The PDK used here is IHP SG13G2 with a modified .lib file: the timing, capacitance and power values were changed, while the .lef, .gds and wire RC files are unchanged. All results below are for the modified .lib, and differ from what the original PDK gives.

## src/rtl/uart_pkg.sv

```systemverilog
// Shared constants for the UART transmit path: line timing and sequencer state encoding.
package uart_pkg;

  localparam int unsigned CLK_FREQ   = 50_000_000;
  localparam int unsigned BAUD_RATE  = 9600;
  localparam int unsigned BIT_PERIOD = CLK_FREQ / BAUD_RATE;

  localparam int unsigned STATE_W = 3;
  typedef logic [STATE_W-1:0] state_t;

  localparam state_t ST_IDLE      = 3'd0;
  localparam state_t ST_LOAD      = 3'd1;
  localparam state_t ST_SEND      = 3'd2;
  localparam state_t ST_WAIT_BUSY = 3'd3;
  localparam state_t ST_WAIT_DONE = 3'd4;

endpackage

```

## src/rtl/uart_sync_fifo.sv

```systemverilog
// Single-clock FIFO with registered occupancy, full and empty; head entry is read combinationally.
module uart_sync_fifo #(
  parameter int unsigned DEPTH = 16,
  parameter int unsigned WIDTH = 8
) (
  input  logic                    clk,
  input  logic                    reset_n,
  input  logic                    push,
  input  logic                    pop,
  input  logic [WIDTH-1:0]        wr_data,
  output logic [WIDTH-1:0]        rd_data_c,
  output logic                    full,
  output logic                    empty,
  output logic [$clog2(DEPTH):0]  count,
  output logic                    empty_nxt_c
);

  localparam int unsigned AW = $clog2(DEPTH);
  localparam int unsigned CW = AW + 1;

  logic [WIDTH-1:0] mem [DEPTH];
  logic [AW-1:0]    wr_ptr;
  logic [AW-1:0]    rd_ptr;
  logic [CW-1:0]    count_nxt;
  logic             push_ok;
  logic             pop_ok;

  // Space is judged on the registered full flag, so a same-cycle pop never admits a write.
  assign push_ok     = push && !full;
  assign pop_ok      = pop && !empty;
  assign rd_data_c   = mem[rd_ptr];
  assign empty_nxt_c = (count_nxt == '0);

  always_comb begin
    count_nxt = count;
    if (push_ok && !pop_ok) begin
      count_nxt = count + CW'(1);
    end else if (!push_ok && pop_ok) begin
      count_nxt = count - CW'(1);
    end
  end

  always_ff @(posedge clk or negedge reset_n) begin
    if (!reset_n) begin
      wr_ptr <= '0;
      rd_ptr <= '0;
      count  <= '0;
      full   <= 1'b0;
      empty  <= 1'b1;
    end else begin
      if (push_ok) wr_ptr <= wr_ptr + AW'(1);
      if (pop_ok)  rd_ptr <= rd_ptr + AW'(1);
      count <= count_nxt;
      full  <= (count_nxt == CW'(DEPTH));
      empty <= (count_nxt == '0);
    end
  end

  // Storage is not reset; stale entries are unreachable once the pointers are zeroed.
  always_ff @(posedge clk) begin
    if (push_ok) mem[wr_ptr] <= wr_data;
  end

endmodule

```

## src/rtl/uart_tx_fifo.sv

```systemverilog
// Byte FIFO plus send sequencer feeding uart_tx through its send/data_in/ready handshake.
module uart_tx_fifo
  import uart_pkg::*;
#(
  parameter int unsigned DEPTH       = 16,
  parameter int unsigned ACK_TIMEOUT = 16
) (
  input  logic                    clk,
  input  logic                    reset_n,
  input  logic                    wr_en,
  input  logic [7:0]              wr_data,
  output logic                    full,
  output logic                    empty,
  output logic [$clog2(DEPTH):0]  count,
  output logic                    overflow,
  output logic                    tx_err,
  input  logic                    clr_flags,
  output logic                    tx_send,
  output logic [7:0]              tx_data,
  input  logic                    tx_ready,
  output logic                    busy
);

  localparam int unsigned TW = $clog2(ACK_TIMEOUT + 1);

  state_t        state_q;
  state_t        state_nxt;
  logic [TW-1:0] timer_q;
  logic [7:0]    head_c;
  logic          empty_nxt_c;
  logic          latch_c;
  logic          pop_c;
  logic          timeout_c;
  logic          busy_nxt_c;

  uart_sync_fifo #(
    .DEPTH (DEPTH),
    .WIDTH (8)
  ) u_fifo (
    .clk         (clk),
    .reset_n     (reset_n),
    .push        (wr_en),
    .pop         (pop_c),
    .wr_data     (wr_data),
    .rd_data_c   (head_c),
    .full        (full),
    .empty       (empty),
    .count       (count),
    .empty_nxt_c (empty_nxt_c)
  );

  // uart_tx never acknowledged the send: still ready after the allowed window.
  assign timeout_c = (state_q == ST_WAIT_BUSY) && tx_ready &&
                     (timer_q == TW'(ACK_TIMEOUT - 1));

  always_ff @(posedge clk or negedge reset_n) begin
    if (!reset_n) state_q <= ST_IDLE;
    else          state_q <= state_nxt;
  end

  always_comb begin
    state_nxt = state_q;
    case (state_q)
      ST_IDLE:      if (!empty && tx_ready) state_nxt = ST_LOAD;
      ST_LOAD:      state_nxt = ST_SEND;
      ST_SEND:      state_nxt = ST_WAIT_BUSY;
      ST_WAIT_BUSY: begin
        if (!tx_ready)      state_nxt = ST_WAIT_DONE;
        else if (timeout_c) state_nxt = ST_IDLE;
      end
      ST_WAIT_DONE: if (tx_ready) state_nxt = ST_IDLE;
      default:      state_nxt = ST_IDLE;
    endcase
  end

  always_comb begin
    latch_c    = 1'b0;
    pop_c      = 1'b0;
    busy_nxt_c = 1'b0;
    latch_c    = (state_q == ST_IDLE) && !empty && tx_ready;
    pop_c      = (state_q == ST_LOAD);
    busy_nxt_c = (state_nxt != ST_IDLE) || !empty_nxt_c;
  end

  // Registered outputs, ack timer and sticky flags (a set event beats clr_flags).
  always_ff @(posedge clk or negedge reset_n) begin
    if (!reset_n) begin
      tx_send  <= 1'b0;
      tx_data  <= 8'h00;
      timer_q  <= '0;
      overflow <= 1'b0;
      tx_err   <= 1'b0;
      busy     <= 1'b0;
    end else begin
      tx_send <= pop_c;
      if (latch_c) tx_data <= head_c;
      if (state_q == ST_SEND) begin
        timer_q <= '0;
      end else if ((state_q == ST_WAIT_BUSY) && (timer_q != TW'(ACK_TIMEOUT))) begin
        timer_q <= timer_q + TW'(1);
      end
      if (wr_en && full)  overflow <= 1'b1;
      else if (clr_flags) overflow <= 1'b0;
      if (timeout_c)      tx_err <= 1'b1;
      else if (clr_flags) tx_err <= 1'b0;
      busy <= busy_nxt_c;
    end
  end

endmodule
```

## config.mk

```make
export PLATFORM = ihp-sg13g2
export DESIGN_NAME = uart_tx_fifo
export DESIGN_NICKNAME = d
export VERILOG_FILES = /design/src/rtl/uart_pkg.sv /design/src/rtl/uart_sync_fifo.sv /design/src/rtl/uart_tx_fifo.sv
export SDC_FILE = /design/constraint.sdc
export NUM_CORES = 1
export LEC_CHECK = 0
export BUFFER_PORTS_ARGS = -buffer_cell sg13g2_buf_2
export CORE_ASPECT_RATIO = 2
export CORE_MARGIN = 25
export CORE_UTILIZATION = 35
export CTS_BUF_LIST = sg13g2_buf_8
export CTS_CLUSTER_SIZE = 6
export DETAILED_ROUTE_END_ITERATION = 6
export LIB_FILES = /design/modified/sg13g2_stdcell_typ_1p20V_25C.lib
export PLACE_DENSITY_LB_ADDON = 0.08
export SKIP_LAST_GASP = 1
export SYNTH_ARGS = -nofsm -noshare
export SYNTH_HDL_FRONTEND = slang
export SYNTH_HIERARCHICAL = 1
export SYNTH_SLANG_ARGS = --single-unit
```

## constraint.sdc

```tcl
create_clock -name clk -period 2.4 [get_ports clk]
set_clock_uncertainty 0.1 [all_clocks]
set_input_delay 0.72 -clock clk [delete_from_list [all_inputs] [get_ports clk]]
set_output_delay 0.72 -clock clk [all_outputs]
set_load 0.03 [all_outputs]
```

## ihp-sg13g2_excerpts/config.mk

```make
# Excerpt of ihp-sg13g2/config.mk
# The design's config.mk overrides what is set with ?=.
export DONT_USE_CELLS += \
sg13g2_lgcp_1 \
sg13g2_sighold \
sg13g2_slgcp_1 \
sg13g2_dfrbp_2
export IO_PLACER_V ?= Metal2
export IO_PLACER_H ?= Metal3
export MIN_ROUTING_LAYER    ?= Metal2
export MAX_ROUTING_LAYER    ?= Metal5
```

## ihp-sg13g2_excerpts/tech.lef

```lef
# Excerpt of ihp-sg13g2/lef/sg13g2_tech.lef
LAYER Metal1
  TYPE ROUTING ;
  DIRECTION HORIZONTAL ;
  PITCH 0.42 ;
  WIDTH 0.16 ;
END Metal1
LAYER Metal2
  TYPE ROUTING ;
  DIRECTION VERTICAL ;
  PITCH 0.48 ;
  WIDTH 0.20 ;
END Metal2
LAYER Metal3
  TYPE ROUTING ;
  DIRECTION HORIZONTAL ;
  PITCH 0.42 ;
  WIDTH 0.20 ;
END Metal3
LAYER Metal4
  TYPE ROUTING ;
  DIRECTION VERTICAL ;
  PITCH 0.48 ;
  WIDTH 0.20 ;
END Metal4
LAYER Metal5
  TYPE ROUTING ;
  DIRECTION HORIZONTAL ;
  PITCH 0.42 ;
  WIDTH 0.20 ;
END Metal5
# Excerpt of ihp-sg13g2/lef/sg13g2_stdcell.lef
SITE CoreSite
  CLASS CORE ;
  SIZE 0.48 BY 3.78 ;
END CoreSite
```

## ihp-sg13g2_excerpts/setRC.tcl

```tcl
# Excerpt of ihp-sg13g2/setRC.tcl
# Resistance in kohm and capacitance in pF, per um of wire. Final timing uses extracted values instead.
set_layer_rc -layer Metal2 -resistance 2.53519E-03 -capacitance 1.69121E-04
set_layer_rc -layer Metal3 -resistance 1.54329E-03 -capacitance 1.82832E-04
set_layer_rc -layer Metal4 -resistance 6.31424E-04 -capacitance 1.66454E-04
set_layer_rc -layer Metal5 -resistance 6.84051E-04 -capacitance 8.57431E-05
set_wire_rc -signal -resistance 2.07259E-03 -capacitance 1.73072E-04
set_wire_rc -clock -resistance 2.48603E-03 -capacitance 1.44812E-04
```

## ihp-sg13g2_excerpts/modified/cells.lib

```liberty
/* Modified .lib (not the original IHP SG13G2 values) */
/* Excerpt of the modified library that the flow read. Cells: for some kinds of gate, the type with
   the most total area after synthesis of the first run. Some cells of the worst setup path after
   layout of the first run are included. Some of that path's arcs have their delay table, with only
   the index points near the path's slews and loads. Where several tables fit an arc's edges, the
   slowest sets its delay; tables that set no delay on this path are left out. Further tables are
   examples, with their first few index points only. Other cells, attributes and tables are omitted.
   */
/* /design/modified/sg13g2_stdcell_typ_1p20V_25C.lib (modified) */
library (sg13g2_stdcell_typ_1p20V_25C) {
  delay_model : table_lookup;
  capacitive_load_unit (1,pf);
  leakage_power_unit : "1pW";
  time_unit : "1ns";
  voltage_unit : "1V";
  nom_voltage : 1.2;
  power_lut_template (POWER_7x7ds1) {
    variable_1 : input_transition_time;
    variable_2 : total_output_net_capacitance;
  }
  lu_table_template (TIMING_DELAY_7x7ds1) {
    variable_1 : input_net_transition;
    variable_2 : total_output_net_capacitance;
  }
  power_lut_template (passive_POWER_7x1ds1) {
    variable_1 : input_transition_time;
  }
  cell (sg13g2_a21oi_1) {
    area : 9.072;
    cell_leakage_power : 226.664;
    pin (Y) {
      direction : "output";
      function : "!((A1*A2)+B1)";
      timing () {
        related_pin : "B1";
        timing_sense : negative_unate;
        timing_type : combinational;
        when : "(A1 * !A2)";
        cell_rise (TIMING_DELAY_7x7ds1) {
          index_1 ("0.0186, 0.0966, 0.174");
          index_2 ("0.001, 0.0234");
          values ( \
            "0.0389416, 0.156536", \
            "0.0628973, 0.187545", \
            "0.0774953, 0.217116" \
          );
        }
      }
    }
    pin (A1) {
      direction : "input";
      capacitance : 0.00259197;
      rise_capacitance : 0.00256789;
      fall_capacitance : 0.00261605;
    }
    pin (A2) {
      direction : "input";
      capacitance : 0.00262256;
      rise_capacitance : 0.00266241;
      fall_capacitance : 0.00258272;
    }
    pin (B1) {
      direction : "input";
      capacitance : 0.00247533;
      rise_capacitance : 0.00253597;
      fall_capacitance : 0.0024147;
    }
  }
  cell (sg13g2_and2_1) {
    area : 9.072;
    cell_leakage_power : 187.15;
    pin (X) {
      direction : "output";
      function : "(A*B)";
      timing () {
        related_pin : "A";
        timing_sense : positive_unate;
        timing_type : combinational;
        cell_rise (TIMING_DELAY_7x7ds1) {
          index_1 ("0.0186, 0.0966");
          index_2 ("0.001, 0.0234, 0.039");
          values ( \
            "0.053701, 0.109416, 0.144816", \
            "0.0797746, 0.136278, 0.171616" \
          );
        }
      }
    }
    pin (A) {
      direction : "input";
      capacitance : 0.0031782;
      rise_capacitance : 0.00318046;
      fall_capacitance : 0.00317593;
    }
    pin (B) {
      direction : "input";
      capacitance : 0.00317015;
      rise_capacitance : 0.00323687;
      fall_capacitance : 0.00310343;
    }
  }
  cell (sg13g2_buf_8) {
    area : 23.5872;
    cell_leakage_power : 831.228;
    pin (X) {
      direction : "output";
      function : "A";
      timing () {
        related_pin : "A";
        timing_sense : positive_unate;
        timing_type : combinational;
        cell_rise (TIMING_DELAY_7x7ds1) {
          index_1 ("0.0186, 0.0966, 0.174");
          index_2 ("0.001, 0.1872");
          values ( \
            "0.0664858, 0.153166", \
            "0.111477, 0.199557", \
            "0.140748, 0.231165" \
          );
        }
      }
    }
    pin (A) {
      direction : "input";
      capacitance : 0.0108785;
      rise_capacitance : 0.0110602;
      fall_capacitance : 0.0106969;
    }
  }
  cell (sg13g2_dfrbpq_1) {
    area : 48.9888;
    cell_leakage_power : 546.252;
    pin (Q) {
      direction : "output";
      function : "IQ";
      timing () {
        related_pin : "CLK";
        timing_sense : non_unate;
        timing_type : rising_edge;
        cell_fall (TIMING_DELAY_7x7ds1) {
          index_1 ("0.0186, 0.0966");
          index_2 ("0.001, 0.0234, 0.039");
          values ( \
            "0.118799, 0.161021, 0.187673", \
            "0.147758, 0.190077, 0.216834" \
          );
        }
      }
    }
    pin (CLK) {
      direction : "input";
      capacitance : 0.00307434;
      rise_capacitance : 0.00329598;
      fall_capacitance : 0.00281577;
      internal_power () {
        rise_power (passive_POWER_7x1ds1) {
          index_1 ("0.0186, 0.0966, 0.174");
          values ( \
            "0.0156865, 0.0151379, 0.0151754" \
          );
        }
      }
    }
    pin (D) {
      direction : "input";
      capacitance : 0.00157578;
      rise_capacitance : 0.00156458;
      fall_capacitance : 0.00158699;
    }
    pin (RESET_B) {
      direction : "input";
      capacitance : 0.00564619;
      rise_capacitance : 0.00565721;
      fall_capacitance : 0.005637;
    }
    ff (IQ,IQN) {
      clear : "RESET_B'";
      clocked_on : "CLK";
      next_state : "D";
    }
  }
  cell (sg13g2_inv_1) {
    area : 5.4432;
    cell_leakage_power : 99.5451;
    pin (Y) {
      direction : "output";
      function : "!(A)";
      timing () {
        related_pin : "A";
        timing_sense : negative_unate;
        timing_type : combinational;
        cell_rise (TIMING_DELAY_7x7ds1) {
          index_1 ("0.0186, 0.0966");
          index_2 ("0.001, 0.0234, 0.039");
          values ( \
            "0.0222099, 0.0916887, 0.138388", \
            "0.0430201, 0.137569, 0.186129" \
          );
        }
      }
    }
    pin (A) {
      direction : "input";
      capacitance : 0.00346961;
      rise_capacitance : 0.00353223;
      fall_capacitance : 0.00340701;
    }
  }
  cell (sg13g2_mux2_1) {
    area : 18.144;
    cell_leakage_power : 438.483;
    pin (X) {
      direction : "output";
      function : "(!S*A0)+(S*A1)";
      timing () {
        related_pin : "A0";
        timing_sense : positive_unate;
        timing_type : combinational;
        cell_rise (TIMING_DELAY_7x7ds1) {
          index_1 ("0.0186, 0.0966, 0.174");
          index_2 ("0.001, 0.0234, 0.039");
          values ( \
            "0.0552114, 0.104564, 0.135585", \
            "0.0800298, 0.129615, 0.160704", \
            "0.0969185, 0.147128, 0.178316" \
          );
        }
      }
      internal_power () {
        related_pin : "S";
        rise_power (POWER_7x7ds1) {
          index_1 ("0.0186, 0.0966, 0.174");
          index_2 ("0.001, 0.0234");
          values ( \
            "0.0142505, 0.0148481", \
            "0.0141071, 0.0146744", \
            "0.0140581, 0.0145142" \
          );
        }
      }
    }
    pin (A0) {
      direction : "input";
      capacitance : 0.00319763;
      rise_capacitance : 0.00324646;
      fall_capacitance : 0.00314879;
    }
    pin (A1) {
      direction : "input";
      capacitance : 0.0033173;
      rise_capacitance : 0.00336594;
      fall_capacitance : 0.00326867;
    }
    pin (S) {
      direction : "input";
      capacitance : 0.00580786;
      rise_capacitance : 0.00586108;
      fall_capacitance : 0.00575463;
    }
  }
  cell (sg13g2_nand2b_1) {
    area : 9.072;
    cell_leakage_power : 249.519;
    pin (Y) {
      direction : "output";
      function : "!(!A_N*B)";
    }
    pin (A_N) {
      direction : "input";
      capacitance : 0.00204038;
      rise_capacitance : 0.00206761;
      fall_capacitance : 0.00201316;
    }
    pin (B) {
      direction : "input";
      capacitance : 0.00275309;
      rise_capacitance : 0.00286078;
      fall_capacitance : 0.00264541;
    }
  }
  cell (sg13g2_nand3_1) {
    area : 9.072;
    pin (Y) {
      direction : "output";
      function : "!(A*B*C)";
      timing () {
        related_pin : "C";
        timing_sense : negative_unate;
        timing_type : combinational;
        cell_fall (TIMING_DELAY_7x7ds1) {
          index_1 ("0.0186, 0.0966, 0.174");
          index_2 ("0.001, 0.0234");
          values ( \
            "0.0445779, 0.15016", \
            "0.0646565, 0.174535", \
            "0.0779134, 0.195143" \
          );
        }
      }
    }
    pin (A) {
      direction : "input";
      capacitance : 0.00262059;
      rise_capacitance : 0.00265332;
      fall_capacitance : 0.00258786;
    }
    pin (B) {
      direction : "input";
      capacitance : 0.00273864;
      rise_capacitance : 0.00283457;
      fall_capacitance : 0.0026427;
    }
    pin (C) {
      direction : "input";
      capacitance : 0.00271104;
      rise_capacitance : 0.00282123;
      fall_capacitance : 0.00260086;
    }
  }
  cell (sg13g2_nor2_1) {
    area : 7.2576;
    cell_leakage_power : 148.433;
    pin (Y) {
      direction : "output";
      function : "!(A+B)";
      timing () {
        related_pin : "B";
        timing_sense : negative_unate;
        timing_type : combinational;
        cell_rise (TIMING_DELAY_7x7ds1) {
          index_1 ("0.0186, 0.0966");
          index_2 ("0.001, 0.0234");
          values ( \
            "0.0336715, 0.15949", \
            "0.0554024, 0.193029" \
          );
        }
      }
    }
    pin (A) {
      direction : "input";
      capacitance : 0.00337515;
      rise_capacitance : 0.00334352;
      fall_capacitance : 0.00340679;
    }
    pin (B) {
      direction : "input";
      capacitance : 0.00324016;
      rise_capacitance : 0.00332197;
      fall_capacitance : 0.00315833;
    }
  }
  cell (sg13g2_o21ai_1) {
    area : 9.072;
    cell_leakage_power : 263.411;
    pin (Y) {
      direction : "output";
      function : "!((A1+A2)*B1)";
      timing () {
        related_pin : "A2";
        timing_sense : negative_unate;
        timing_type : combinational;
        cell_fall (TIMING_DELAY_7x7ds1) {
          index_1 ("0.0186, 0.0966, 0.174, 0.3294");
          index_2 ("0.001, 0.0234");
          values ( \
            "0.0487598, 0.165755", \
            "0.0775813, 0.209239", \
            "0.0933364, 0.245088", \
            "0.111974, 0.302819" \
          );
        }
      }
      internal_power () {
        related_pin : "B1";
        rise_power (POWER_7x7ds1) {
          index_1 ("0.0186, 0.0966, 0.174");
          index_2 ("0.001, 0.0234");
          values ( \
            "0.00238207, 0.00310443", \
            "0.00216635, 0.00277245", \
            "0.00237491, 0.00256898" \
          );
        }
      }
    }
    pin (A1) {
      direction : "input";
      capacitance : 0.00374242;
      rise_capacitance : 0.00384524;
      fall_capacitance : 0.0036396;
    }
    pin (A2) {
      direction : "input";
      capacitance : 0.00370807;
      rise_capacitance : 0.00391557;
      fall_capacitance : 0.00350056;
    }
    pin (B1) {
      direction : "input";
      capacitance : 0.00356269;
      rise_capacitance : 0.00366258;
      fall_capacitance : 0.0034628;
    }
  }
  cell (sg13g2_or2_1) {
    area : 9.072;
    cell_leakage_power : 245.875;
    pin (X) {
      direction : "output";
      function : "(A+B)";
      timing () {
        related_pin : "A";
        timing_sense : positive_unate;
        timing_type : combinational;
        cell_rise (TIMING_DELAY_7x7ds1) {
          index_1 ("0.0186, 0.0966");
          index_2 ("0.001, 0.0234, 0.039");
          values ( \
            "0.0732767, 0.159043, 0.215506", \
            "0.12159, 0.208036, 0.264568" \
          );
        }
      }
    }
    pin (A) {
      direction : "input";
      capacitance : 0.0021725;
      rise_capacitance : 0.00216418;
      fall_capacitance : 0.00218081;
    }
    pin (B) {
      direction : "input";
      capacitance : 0.00202147;
      rise_capacitance : 0.00206708;
      fall_capacitance : 0.00197584;
    }
  }
  cell (sg13g2_tiehi) {
    area : 7.2576;
    cell_leakage_power : 95.2284;
    pin (L_HI) {
      direction : "output";
      function : "1";
    }
  }
  cell (sg13g2_xnor2_1) {
    area : 14.5152;
    cell_leakage_power : 218.139;
    pin (Y) {
      direction : "output";
      function : "!(A^B)";
      timing () {
        related_pin : "A";
        timing_sense : non_unate;
        timing_type : combinational;
        cell_rise (TIMING_DELAY_7x7ds1) {
          index_1 ("0.0186, 0.0966");
          index_2 ("0.001, 0.0234");
          values ( \
            "0.0516763, 0.177094", \
            "0.0778409, 0.207654" \
          );
        }
      }
    }
    pin (A) {
      direction : "input";
      capacitance : 0.00668993;
      rise_capacitance : 0.00672943;
      fall_capacitance : 0.00665043;
    }
    pin (B) {
      direction : "input";
      capacitance : 0.00605509;
      rise_capacitance : 0.00608044;
      fall_capacitance : 0.00602974;
    }
  }
}
```

# results with the modified .lib
-- Word-level counts from Yosys, hierarchy flattened
Memories as Yosys holds them, arrays and structs flattened. A register that Yosys moved wholly into a read port is not among the register bits.
Cells that the tools add are included.
Widths: inputs -> output; s select.
- word-level logic and storage cells: 62
- output and inout port bits: 19
- RAM bits: 128
- bits of input ports: 13
- register bits: 27
- memories: 1
- memories (memory ; words ; width ; read ports ; clocked after Yosys merged registers in ; write ports ; line ; source):
    u_fifo.mem ; 16 ; 8 ; 1 ; 1 ; 1 ; uart_sync_fifo.sv:21 ; logic [WIDTH-1:0] mem [DEPTH];
- add/sub/neg operators: 5
- equality and inequality tests: 7
- muxes and demuxes: 14
- reductions and logical operators: 24
- operators by type and width (operator ; number):
    $mux 5 ; 4
    $pmux 3 s5 ; 1
    $mux 3 ; 4
    $logic_and 1x1->1 ; 11
    $add 5x1->5 const B ; 2
    $add 4x1->4 const B ; 2
    $eq 3x2->1 const B ; 2
    $logic_not 1->1 ; 6
    $reduce_bool 2->1 ; 3
    $eq 5x4->1 const B ; 1
    $eq 5x5->1 const B ; 1
    $logic_not 5->1 ; 1
    $mux 1 ; 5
    $ne 5x5->1 const B ; 1
    $sub 5x1->5 const B ; 1
    $eq 3x1->1 const B ; 1
    $eq 3x3->1 const B ; 1
    $logic_not 3->1 ; 1
    $reduce_bool 3->1 ; 1
    $logic_or 1x1->1 ; 1

-- Depth between registers and ports, before layout
Gate-level depths: netlist of the first run.
- depth after elaboration: 9
- gate-level depth with buffers: 11

-- Hierarchy
Netlist of the first run, hierarchy kept.
- by module, submodules not included (module ; area an instance (µm²) ; times used ; seq. area each (µm²) ; cells each):
    uart_sync_fifo ; 12316.0 ; 1 ; 7005.4 ; 482
    uart_tx_fifo ; 1573.0 ; 1 ; 979.8 ; 76

-- Worst setup path after synthesis of the first run
OpenSTA, ideal clock, no wires.
- path kind: input-to-reg
- from: input port wr_en
- to: register busy
- stages: 9
- data required time: 2.204 ns
- setup slack: 0.660 ns
- buffers on the path: 1
- arrival time: 1.544 ns
- cells stage by stage: nor2b_2 > buf_8 > and4_1 > o21ai_1 > o21ai_1 > nor2b_1 > o21ai_1 > a21oi_1 > nand3_1
- word-level cells in the longest chain between the ends: 8
- elaborated cells on any way between the ends: 9
- classes of those cells: 2 x mux; 7 x reduce/logical
- ends and longest elaborated chain (what ; line ; source):
    from (decl) ; uart_tx_fifo.sv:10 ; input logic wr_en,
    $logic_and 1x1->1 * ; uart_sync_fifo.sv:29 ; assign push_ok = push && !full;
    $logic_not 1->1 ; uart_sync_fifo.sv:38 ; end else if (!push_ok && pop_ok) begin
    $logic_and 1x1->1 ; uart_sync_fifo.sv:38 ;
    $mux 5 ; uart_sync_fifo.sv:38 ;
    $mux 5 * ; uart_sync_fifo.sv:36 ; if (push_ok && !pop_ok) begin
    $logic_not 5->1 * ; uart_sync_fifo.sv:32 ; assign empty_nxt_c = (count_nxt == '0);
    net empty_nxt_c ; uart_tx_fifo.sv:30 ; logic empty_nxt_c;
    $logic_not 1->1 * ; uart_tx_fifo.sv:82 ; busy_nxt_c = (state_nxt != ST_IDLE) || !empty_nxt_c;
    $logic_or 1x1->1 * ; uart_tx_fifo.sv:82 ;
    net busy_nxt_c ; uart_tx_fifo.sv:34 ; logic busy_nxt_c;
    to (signal assigned) ; uart_tx_fifo.sv:106 ; busy <= busy_nxt_c;
    to (decl) ; uart_tx_fifo.sv:21 ; output logic busy
The timed path passes the listed nets; every way through them passes the cells marked *.
A chain may end at the register's enable or synchronous reset.

-- Worst setup path in the final report of the first run
- from: register state_q[2]
- to: register busy
- word-level cells in the longest chain between the ends: 8
- elaborated cells on any way between the ends: 22
- classes of those cells: 4 x eq/ne; 7 x mux; 11 x reduce/logical
- ends and longest elaborated chain (what ; line ; source):
    from (decl) ; uart_tx_fifo.sv:26 ; state_t state_q;
    from (signal assigned) ; uart_tx_fifo.sv:58 ; else state_q <= state_nxt;
    $eq 3x1->1 * ; uart_tx_fifo.sv:81 ; pop_c = (state_q == ST_LOAD);
    net pop_c ; uart_tx_fifo.sv:32 ; logic pop_c;
    $logic_and 1x1->1 * ; uart_sync_fifo.sv:30 ; assign pop_ok = pop && !empty;
    $logic_and 1x1->1 or $logic_not 1->1 (tied branches) ; uart_sync_fifo.sv:38, uart_sync_fifo.sv:36 ;
    $mux 5 or $logic_and 1x1->1 (tied branches) ; uart_sync_fifo.sv:38, uart_sync_fifo.sv:36 ;
    $mux 5 * ; uart_sync_fifo.sv:36 ;
    $logic_not 5->1 * ; uart_sync_fifo.sv:32 ;
    net empty_nxt_c ; uart_tx_fifo.sv:30 ;
    $logic_not 1->1 * ; uart_tx_fifo.sv:82 ;
    $logic_or 1x1->1 * ; uart_tx_fifo.sv:82 ;
    net busy_nxt_c ; uart_tx_fifo.sv:34 ;
Marks and branches as above.

-- Use of the excerpt's cells after synthesis of the first run
- instances and area (cell type ; number ; area of all instances (µm²)):
    dfrbpq_1 ; 163 ; 7985.2
    mux2_1 ; 138 ; 2503.9
    o21ai_1 ; 27 ; 244.9
    nand2b_1 ; 22 ; 199.6
    buf_8 ; 8 ; 188.7
    nor2_1 ; 25 ; 181.4
    xnor2_1 ; 10 ; 145.2
    a21oi_1 ; 8 ; 72.6
    nand3_1 ; 7 ; 63.5
    inv_1 ; 10 ; 54.4
    and2_1 ; 4 ; 36.3
    or2_1 ; 2 ; 18.1
    tiehi ; 1 ; 7.3
    types not in the excerpt (22) ; 133 ; 2188.0
    all cells ; 558 ; 13889.0

-- Worst setup path after layout of the first run, arc by arc
Extracted parasitics: loads include the wires, and delays are computed at the effective capacitance, not at the whole load.
- path kind: reg-to-reg
- launch clock arrival: 0.4028 ns
- arc by arc (cell type ; pins ; edges ; wire delay to the input (ns) ; input slew (ns) ; output load (pF) ; cell delay (ns)):
    dfrbpq_1 ; CLK to Q ; rise to fall ; 0.0000 ; 0.0310 ; 0.0201 ; 0.1592
    nand2b_1 ; A_N to Y ; fall to fall ; 0.0000 ; 0.0533 ; 0.0165 ; 0.1119
    nor2_1 ; B to Y ; fall to rise ; 0.0001 ; 0.0833 ; 0.0232 ; 0.1859
    nand2_1 ; A to Y ; rise to fall ; 0.0006 ; 0.1947 ; 0.0453 ; 0.2381
    nor4_1 ; B to Y ; fall to rise ; 0.0004 ; 0.2142 ; 0.0052 ; 0.1997
    o21ai_1 ; A2 to Y ; rise to fall ; 0.0000 ; 0.1489 ; 0.0067 ; 0.1253
    o21ai_1 ; B1 to Y ; fall to rise ; 0.0001 ; 0.0832 ; 0.0110 ; 0.1091
    nor2b_1 ; B_N to Y ; rise to rise ; 0.0001 ; 0.1762 ; 0.0094 ; 0.1680
    o21ai_1 ; B1 to Y ; rise to fall ; 0.0001 ; 0.0979 ; 0.0030 ; 0.0766
    a21oi_1 ; B1 to Y ; fall to rise ; 0.0000 ; 0.0544 ; 0.0033 ; 0.0623
    nand3_1 ; C to Y ; rise to fall ; 0.0000 ; 0.0519 ; 0.0031 ; 0.0631
- arrival time: 1.9039 ns
- data required time: 2.6098 ns
- setup slack: 0.7060 ns

# results with the modified .lib
==> impl_results.md, run 1 <==
* Clock tree from TritonCTS: done
* Worst hold path startpoint: u_fifo/mem[14][0]
* Pre-CTS WS at 0.3665 ns
* Synth area leader: sg13g2_dfrbpq_1
* Via total after detailed routing at 4757
* Share of Yosys cell area claimed by the top area cell type at approximately 57%
* End of the worst register-to-register path: busy
* Fmax at a little under 600 MHz
* Yosys synthesis warning count at 4
* Hold violation count in the final report at 0
* Longest Clk Path Bufs at 3
* Unrepaired setup endpoints after global routing: false
* Combinational Power Share at 25.8%
* Number of diodes added for antenna fixing at 0
* Highest net fanout along the worst path at 8
* Flip-flop and latch area at 0.007985 mm^2
* HPWL after detailed placement at 19.88 mm
* Largest net degree at the start of global routing at 17
* Number of register bits inferred by synthesis at 163
* CP arrival at ~1.9 ns
* Areal power density over the cells at about 940 mW/mm^2
* Area of combinational cells with multiple inputs at 0.005258 mm^2
* Total Routed Length at about 26 mm
* Start of the worst register-to-register path: state_q[2]
* Worst Max-Slew Pin Slew at 0.4308 ns
* Post-detailed-route DRC marker count at 0
* Post-Synthesis Cell Area at 0.01389 mm^2
* Switching Power at between 2000 and 3000 uW
* Run status: finished with violations
* Clk pin slew, worst setup/hold paths at 0.03 ns
* Routed Metal2 length at 15.50 mm
* Number of buffers added on ports at 31
* Metal4 wire len at 434 um
* Dominant cell by count in the synthesized netlist: sg13g2_dfrbpq_1
* Internal power contribution at 12320 uW
* Floorplan die width at 190.9 um
* Total iterations of the first detailed-routing run at 4
* GRT Util Overall at 5.765%
* Fraction of the yosys area taken by sequential cells at 57.49%
* Global Route Metal2 Usage at between 15 and 20%
* Count of boundary I/O pins at 32
* Endpoint required time on the critical path at 2.61 ns
* Vert. Die Dim at 331.7 um
* Maximum resistive drop on vdd at 16.83 mV
* R2R setup slack at about 0.71 ns
* Buffer count from post-CTS setup fixing at 0
* Gates resized, CTS repair at 0
* CTS H-tree depth at 5
* Inserted Clock Buffers at 49
* Number of max-fanout violations in the final report at 1
* Number of global-route vias before repair at 5219
* Count of filler cells inserted in the layout at 2333
* Hold Path Class: reg -> reg
* # rows at 74
* Insertion delay to the later sink of the worst-skew pair at 0.41 ns
* Final global-route overflow total at 0
* Share of post-route cells with drive strength above 1 at 14.18%
* Count of unique library cells instantiated by Yosys at 35
* Metal3 routing resource usage after global routing at 8.255%
* Cell types with the largest area share after synthesis: sg13g2_dfrbpq_1, sg13g2_mux2_1, sg13g2_mux4_1, sg13g2_o21ai_1, sg13g2_nand2b_1
* DIE AREA at 0.06331 mm^2
* First-pass GRT wire length at about 40 mm
* Portion of total power attributed to sequential cells at 54.9%
* Clock period minus worst slack at roughly 1.7 ns
* Vias per cell at 6.075
* Synth-to-layout area growth at 16.47%
* Total negative slack for setup checks at 0 ns
* Global route hottest layer: Metal2
* Max Cap Viol at 0
* Net switching share of the total power at 18.56%
* Tapcells inserted at 0
* Headroom to the max-slew limit at slightly above 80%
* Cell at the root of the clock tree: sg13g2_buf_8
* Metal3 WL post-DR at 10.46 mm
* Nets@finish at 795
* Antenna violations before repair at 0
* Syn Area/Cell at ~25 um^2
* Endpoint type of the worst setup path: register
* Core box area at 0.03921 mm^2
* Primary FF master, synth: sg13g2_dfrbpq_1
* RD Place Congestion at 0.4878
* Number of buffers inserted by hold repair at cts at 0
* WHS Path Cells at 1
* Hold Path End: u_fifo/mem[14][0]
* Metal4 usage at 0.04145%
* Starting utilization of the core area at 35.43%
* Clk sink count at 163
* Kind of start point of the critical path: register
* Depth of the most critical reg-to-reg path at 10
* Failing checks: fanout limit
* Post-route worst setup slack at 0.7060 ns
* Top post-synthesis cells by count: sg13g2_dfrbpq_1, sg13g2_mux2_1, sg13g2_o21ai_1, sg13g2_mux4_1, sg13g2_nor2_1
* Number of instances in the synthesized netlist at 558
* Final routed wire length divided by cell count at approximately 34 um
* Reported leakage power at 2.461 uW
* Antenna Nets Post-Route at 0
* Max-slew violation total from the final report at 0
* 1st-iter DRT viols at 197
* Setup CP Type: reg -> reg
* Final cycle utilization of the critical path at 70.59%
* Part of the total power dissipated in the clock network at 19.3%
* Total setup violations reported at the end of the flow at 0
## power groups by stage
stage | clock network [uW] | registers, uW | logic, uW
floorplan | 0 | 8210 | 3300
global placement | 0 | 8350 | 3910
detailed placement | 0 | 8380 | 3920
CTS | 2950 | 8330 | 3950
global route | 3070 | 8420 | 4180
finish | 2920 | 8300 | 3900
## cell usage in the layout, fill, tap and decap left out, types with 10 or more instances in the layout
cell	n
sg13g2_dfrbpq_1	163
sg13g2_mux2_1	138
sg13g2_tiehi	128
sg13g2_buf_8	49
sg13g2_buf_1	47
sg13g2_buf_2	45
sg13g2_o21ai_1	27
sg13g2_mux4_1	26
sg13g2_nor2_1	25
sg13g2_nand2b_1	22
sg13g2_inv_1	13
sg13g2_nand2_1	13
sg13g2_xnor2_1	10
## area by class of cell
| class | instances | share of cell area, % |
|---|---|---|
| Clock buffer | 49 | 7.144 |
| Inverter | 10 | 0.3365 |
| Sequential cell | 163 | 49.36 |
| Multi-Input combinational cell | 336 | 32.50 |
| Tie cell | 128 | 5.742 |
| Clock inverter | 3 | 0.1009 |
| Timing Repair Buffer | 94 | 4.812 |
## per-layer routing
layer | part of all wire, % | up-vias
Metal4 | 1.6 | 0
Metal5 | 0 | -
Metal3 | 40 | 58
Metal2 | 59 | 2220
Metal1 | - | 2479
## registers in the layout, indices dropped and copies added (netlist names)
name	count
timer_q	5
busy	1
u_fifo/rd_ptr	4
u_fifo/wr_ptr	4
tx_data	8
tx_err	1
state_q	3
overflow	1
tx_send	1
u_fifo/mem	128
u_fifo/count	5
u_fifo/full	1
u_fifo/empty	1
## worst max path at each step
stage                     from  endpoint  slack (ns)  depth (start not counted)
floorplan                wr_en      busy        0.66                          9
finish              state_q[2]      busy        0.71                         10
CTS                 state_q[2]      busy        0.70                         10
global placement         wr_en      busy        0.38                         10
detailed placement       wr_en      busy        0.37                         10
global route        state_q[2]      busy        0.54                         10
## critical path, cell delays in order (launching register included)
cell	delay, ns
sg13g2_dfrbpq_1	0.16
sg13g2_nand2b_1	0.11
sg13g2_nor2_1	0.19
sg13g2_nand2_1	0.24
sg13g2_nor4_1	0.20
sg13g2_o21ai_1	0.13
sg13g2_o21ai_1	0.11
sg13g2_nor2b_1	0.17
sg13g2_o21ai_1	0.08
sg13g2_a21oi_1	0.06
sg13g2_nand3_1	0.06
## cell families (layout without fill, tap and decap cells)
kind of cell / Yosys count / count (layout) / share of synthesized area, %
compound gates: 48 / 48 / 3.474
other cells: 1 / 128 / 0.05225
flops: 163 / 163 / 57.49
buf+inv: 58 / 156 / 4.598
mux: 172 / 172 / 26.31
xor+xnor: 13 / 13 / 1.359
simple gates: 103 / 103 / 6.715
## through the flow
step	util [%]	total power [uW]	cell area, um^2	hold WS [ns]	instances
2_1_floorplan	-	11510	14810	0.1100	685
6_report	41.26	15130	16180	0.1359	783
3_3_place_gp	38.27	12260	15010	0.1193	731
4_1_cts	41.26	15230	16180	0.1368	783
3_5_place_dp	38.27	12300	15010	0.1291	731
5_1_grt	41.26	15670	16180	0.1400	783
(Power assumes the default switching activity.)
==> run 2: changes to the inputs <==
- clock period: 2.4 -> 1.5 ns (I/O delays scaled with it)
# results with the modified .lib
==> impl_results.md, run 2 (synthesis results as in run 1) <==
* Total iterations of the first detailed-routing run at 4
* Final global-route overflow total at 0
* Clock period minus worst slack at 1.362 ns
* Areal power density over the cells at 1475 mW/mm^2
* Setup CP Type: reg -> out
* # rows at 74
* Total setup violations reported at the end of the flow at 0
* Hold Path End: state_q[2]
* CP Cell Sequence: inv_1 -> buf_2
* Peak per-stage delay on the critical path at 0.17 ns
* Most used cells in the layout excluding fill and tap cells: sg13g2_dfrbpq_1, sg13g2_mux2_1, sg13g2_tiehi
* Max Cap Viol at 0
* Instance area after placement at 0.01547 mm^2
* Final routed wire length divided by cell count at 33.29 um
* Inserted Clock Buffers at 49
* Buffer and inverter count on the worst path at 2
* Number of global-route vias before repair at 5296
* Via total after detailed routing at 4846
* CTS H-tree depth at 5
* RD Place Congestion at between 0.4 and 0.5
* Largest register by flop count: u_fifo/mem
* Largest net degree at the start of global routing at 17
* Total negative slack for setup checks at 0 ns
* Depth of the most critical reg-to-reg path at 10
* Run status: finished with violations
* Total Routed Length at 26.90 mm
* Kind of start point of the critical path: register
* Most common cell after layout, fill and taps aside: sg13g2_dfrbpq_1
* Reported leakage power at 2.416 uW
* Post-detailed-route DRC marker count at 0
* HPWL after detailed placement at around 20 mm
* Number of max-fanout violations in the final report at 1
* Number of diodes added for antenna fixing at 0
* Count of filler cells inserted in the layout at 2332
* CP arrival at 0.81 ns
* Endpoint type of the worst setup path: output pin
* Antenna violations before repair at 0
* Largest regs: u_fifo/mem: 128 flops, tx_data: 8 flops
* Fmax at 734.4 MHz
* Fin cells at 808
* Highest net fanout along the worst path at 4
* First-pass GRT wire length at 40.49 mm
* End of the worst register-to-register path: busy
* Headroom to the max-slew limit at between 80 and 90%
* R2R setup slack at 0.17 ns
* Clk pin slew, worst setup/hold paths at 0.03 ns
* Vert. Die Dim at 331.7 um
* Floorplan die width at 190.9 um
* Clk sink count at roughly 160
* Pre-CTS WS at -0.2229 ns
* 1st-iter DRT viols at 254
* Count of boundary I/O pins at 32
* WHS Path Cells at 2
* Share of post-route cells with drive strength above 1 at 17.57%
* Maximum resistive drop on vdd at ~14 mV
* Core box area at 0.03921 mm^2
* DIE AREA at 0.06331 mm^2
* Cell at the root of the clock tree: sg13g2_buf_8
* Number of logic stages on the critical path including buffering at 2
* Final cycle utilization of the critical path at 90.78%
* Post-route worst setup slack at ~0.14 ns
* Delay-heaviest family, CP: buffers and inverters
* Endpoint required time on the critical path at 0.95 ns
* Nets@finish at between 800 and 900
* Starting utilization of the core area at ~35%
* Number of buffers added on ports at 31
* Vias per cell at 5.998
* GRT Util Overall at 5.911%
* Slowest stage cell on the critical path: sg13g2_dfrbpq_1
* Insertion delay to the later sink of the worst-skew pair at approximately 0.42 ns
* Tapcells inserted at 0
* Unrepaired setup endpoints after global routing: false
* Placed Instances at 754
* Antenna Nets Post-Route at 0
* Worst Max-Slew Pin Slew at 0.3178 ns
* Max-slew violation total from the final report at 0
* End-of-flow core utilization at 42.54%
* Start of the worst register-to-register path: state_q[2]
* Worst hold path startpoint: tx_ready
* Synth-to-layout area growth at 20.07%
* Hold violation count in the final report at 0
* Clock tree from TritonCTS: done
* Final standard cell area without fillers at 0.01668 mm^2
* Largest register FFs at 128
* Hold Path Class: in -> reg
* Failing checks: fanout limit
* Longest Clk Path Bufs at 3
-- run 2: cell types whose count changed in the layout (fill, tap and decap cells not counted), sizes merged --
| cell | change |
|---|---|
| buf | +25 |
-- run 2: metrics by stage --
step                      power [uW]  hold WS, ns
final                          24590       0.1032
after global routing           25480      0.05702
after detailed placement       20000       0.1285
after floorplan                18420       0.1100
after global placement         19940       0.1194
after CTS                      24710      0.06224
-- run 2: worst register-to-register path, stage delays in order, from the launching register on --
cell and delay (ns):
sg13g2_dfrbpq_1 0.14, sg13g2_nand2b_1 0.09, sg13g2_nor2_2 0.09, sg13g2_nand2_2 0.11, sg13g2_nor4_2 0.16, sg13g2_o21ai_1 0.10
sg13g2_o21ai_1 0.10, sg13g2_nor2b_1 0.16, sg13g2_o21ai_1 0.08, sg13g2_a21oi_1 0.07, sg13g2_nand3_1 0.06
-- run 2: how the worst max path moves through the flow --
stage / startpoint / end / slack, ns
floorplan: wr_en / busy / 0.03
global placement: wr_en / u_fifo/mem[14][7] / -0.22
global route: u_fifo/count[0] / count[0] / 0.04
detailed placement: wr_en / u_fifo/mem[14][7] / -0.22
finish: u_fifo/empty / empty / 0.14
CTS: state_q[2] / busy / 0.06
-- run 2: final cells by class --
class	instances	area [um^2]	share of cell area [%]
multi-input cells	336	5276	31.64
repair buffers	119	1259	7.551
inverters	10	54.43	0.3264
clock inverters	3	16.33	0.09792
clock buffers	49	1156	6.931
flip-flops and latches	163	7985	47.88
tie cells	128	929.0	5.571
-- run 2: timing repair --
action                     in CTS  in global routing
setup buffers                   0                  2
pin swaps                       0                  1
resized for setup               1                  2
setup endpoints to repair       1                  1
hold buffers                    0                  0
-- run 2: routing by layer --
layer	vias up	global-route usage, %	share of wire (%)	wire length, um
Metal1	2516	-	-	-
Metal2	2275	15.81	59	15940
Metal3	55	8.535	40	10690
Metal4	0	0.03454	1.0	277
Metal5	-	0	0	0
-- run 2: report_power, final --
group | switching, uW | internal (uW)
clock network | 1470 | 3210
logic | 2220 | 4450
registers | 911 | 12300
total | 4600 | 20000
==> run 3: changes to the inputs <==
- SETUP_SLACK_MARGIN: unset -> 0.2
# results with the modified .lib
==> impl_results.md, run 3 (synthesis results as in run 1) <==
* Max Cap Viol at 0
* GRT Util Overall at 6.118%
* Combinational Power Share at 28.4%
* Vert. Die Dim at 331.7 um
* Tapcells inserted at 0
* Kind of start point of the critical path: register
* Instance area after placement at 0.01553 mm^2
* Clock period minus worst slack at between 1 and 1.5 ns
* Portion of total power attributed to sequential cells at a little over half
* # rows at 74
* 1st-iter DRT viols at 197
* Floorplan die width at 190.9 um
* Total setup violations reported at the end of the flow at 0
* Total iterations of the first detailed-routing run at 4
* HPWL after detailed placement at 21.18 mm
* Start of the worst register-to-register path: state_q[2]
* Run status: finished with violations
* Antenna violations before repair at 0
* Hold Path Class: in -> reg
* Reported leakage power at about 2.4 uW
* Number of max-fanout violations in the final report at 1
* Most used cells in the layout excluding fill and tap cells: sg13g2_dfrbpq_1, sg13g2_mux2_1, sg13g2_tiehi
* Number of buffers added on ports at 31
* Insertion delay to the later sink of the worst-skew pair at slightly above 0.4 ns
* Setup CP Type: reg -> reg
* Clk pin slew, worst setup/hold paths at 0.03 ns
* Largest register by flop count: u_fifo/mem
* Max-slew violation total from the final report at 0
* End of the worst register-to-register path: busy
* Failing checks: fanout limit
* Peak per-stage delay on the critical path at 0.14 ns
* Headroom to the max-slew limit at 88.48%
* Clock tree from TritonCTS: done
* Final cycle utilization of the critical path at roughly 87%
* CTS H-tree depth at 5
* Final global-route overflow total at 0
* Endpoint required time on the critical path at 1.72 ns
* Largest net degree at the start of global routing at 17
* Inserted Clock Buffers at just under 50
* Synth-to-layout area growth at 23.42%
* Hold violation count in the final report at 0
* Longest Clk Path Bufs at 3
* Slowest stage cell on the critical path: sg13g2_dfrbpq_1
* DIE AREA at 0.06331 mm^2
* Clk sink count at 163
* Total power consumption of the routed design at 25190 uW
* Nets@finish at around 830
* Worst setup path endpoint: busy
* Number of global-route vias before repair at 5246
* Switching Power at around 4700 uW
* Most common cell after layout, fill and taps aside: sg13g2_dfrbpq_1
* Areal power density over the cells at 1470 mW/mm^2
* Internal power contribution at 20470 uW
* RD Place Congestion at around 0.49
* CP Cell Sequence: nand2b_1 -> nor2_2 -> nand2_2 -> buf_2 -> and4_1 -> o21ai_1 -> o21ai_1 -> nor2b_2 -> o21ai_1 -> a21oi_1 -> nand3_1
* Total Routed Length at 28.18 mm
* Starting utilization of the core area at 35.43%
* Number of diodes added for antenna fixing at 0
* First-pass GRT wire length at 41.44 mm
* Highest net fanout along the worst path at 5
* Fmax at ~770 MHz
* Worst Max-Slew Pin Slew at 0.2888 ns
* Total negative slack for setup checks at 0 ns
* R2R setup slack at 0.20 ns
* Largest register FFs at 128
* Post-detailed-route DRC marker count at 0
* Share of post-route cells with drive strength above 1 at 21.46%
* Launching instance or port of the critical path: state_q[2]
* Cell at the root of the clock tree: sg13g2_buf_8
* Count of boundary I/O pins at 32
* Maximum resistive drop on vdd at roughly 15 mV
* CP arrival at 1.52 ns
* Antenna Nets Post-Route at 0
* Vias per cell at 5.959
* Final standard cell area without fillers at 0.01714 mm^2
* Endpoint type of the worst setup path: register
* Part of the total power dissipated in the clock network at 18.7%
* Core box area at 0.03921 mm^2
* Most prevalent standard cell on the critical path: sg13g2_o21ai_1
* Largest regs: u_fifo/mem: 128 flops, tx_data: 8 flops
* Via total after detailed routing at just under 5000
* Final routed wire length divided by cell count at 34.37 um
* Net switching share of the total power at 18.72%
* Depth of the most critical reg-to-reg path at 11
* Unrepaired setup endpoints after global routing: true
-- run 3: worst max-delay path, delay by kind of cell, from the launching register on --
| family | cells | cell delay [ns] |
|---|---|---|
| AOI/OAI and AO/OA | 4 | 0.35 |
| and+or+nand+nor | 6 | 0.49 |
| buffers and inverters | 1 | 0.13 |
| DFF | 1 | 0.14 |
-- run 3: timing repair --
| action | 4_1_cts | 5_1_grt |
|---|---|---|
| pin swaps | 2 | 3 |
| endpoints found under the setup margin | 44 | 20 |
| hold buffers | 0 | 0 |
| gates cloned | 0 | 0 |
| setup buffers | 8 | 7 |
| resized for setup | 28 | 32 |
-- run 3: per-stage QoR --
step	hold WS (ns)	instances	setup WS (ns)	util, %
floorplan	0.1100	685	0.04681	-
global placement	0.1220	753	-0.2835	39.61
detailed placement	0.1274	753	-0.2718	39.61
CTS	0.07708	813	0.1427	43.16
global route	0.06883	820	0.1028	43.72
finish	0.1102	820	0.1957	43.72
-- run 3: cell type report --
type,instances,area (um^2)
multi-input combinational,336,5327
timing repair buffer,131,1646
sequential,163,8009
clock buffer,49,1156
inverter,10,59.88
clock inverter,3,16.33
fill,2323,22060
tie,128,929.0
-- run 3: how the worst min path moves through the flow --
stage | startpoint | endpoint | slack [ns] | cells after the start
3_5_place_dp | u_fifo/mem[9][4] | u_fifo/mem[9][4] | 0.13 | 1
5_1_grt | tx_ready | state_q[2] | 0.07 | 2
4_1_cts | tx_ready | state_q[2] | 0.08 | 2
6_report | tx_ready | state_q[2] | 0.11 | 2
2_1_floorplan | timer_q[3] | timer_q[3] | 0.11 | 2
3_3_place_gp | timer_q[3] | timer_q[3] | 0.12 | 2
-- run 3: per-layer routing --
layer	up-vias	wire, um	share of wire (%)	global-route usage [%]
Metal1	2547	-	-	-
Metal2	2282	16760	59	16.48
Metal3	53	11190	40	8.770
Metal4	4	216	0.77	0
Metal5	-	12	0.043	0
-- run 3: power groups by stage --
stage / clock network [uW] / registers, uW / logic (uW)
6_report: 4700 / 13300 / 7150
5_1_grt: 4990 / 13500 / 7590
4_1_cts: 4760 / 13300 / 6970
3_5_place_dp: 0 / 13400 / 6640
3_3_place_gp: 0 / 13300 / 6630
2_1_floorplan: 0 / 13100 / 5320
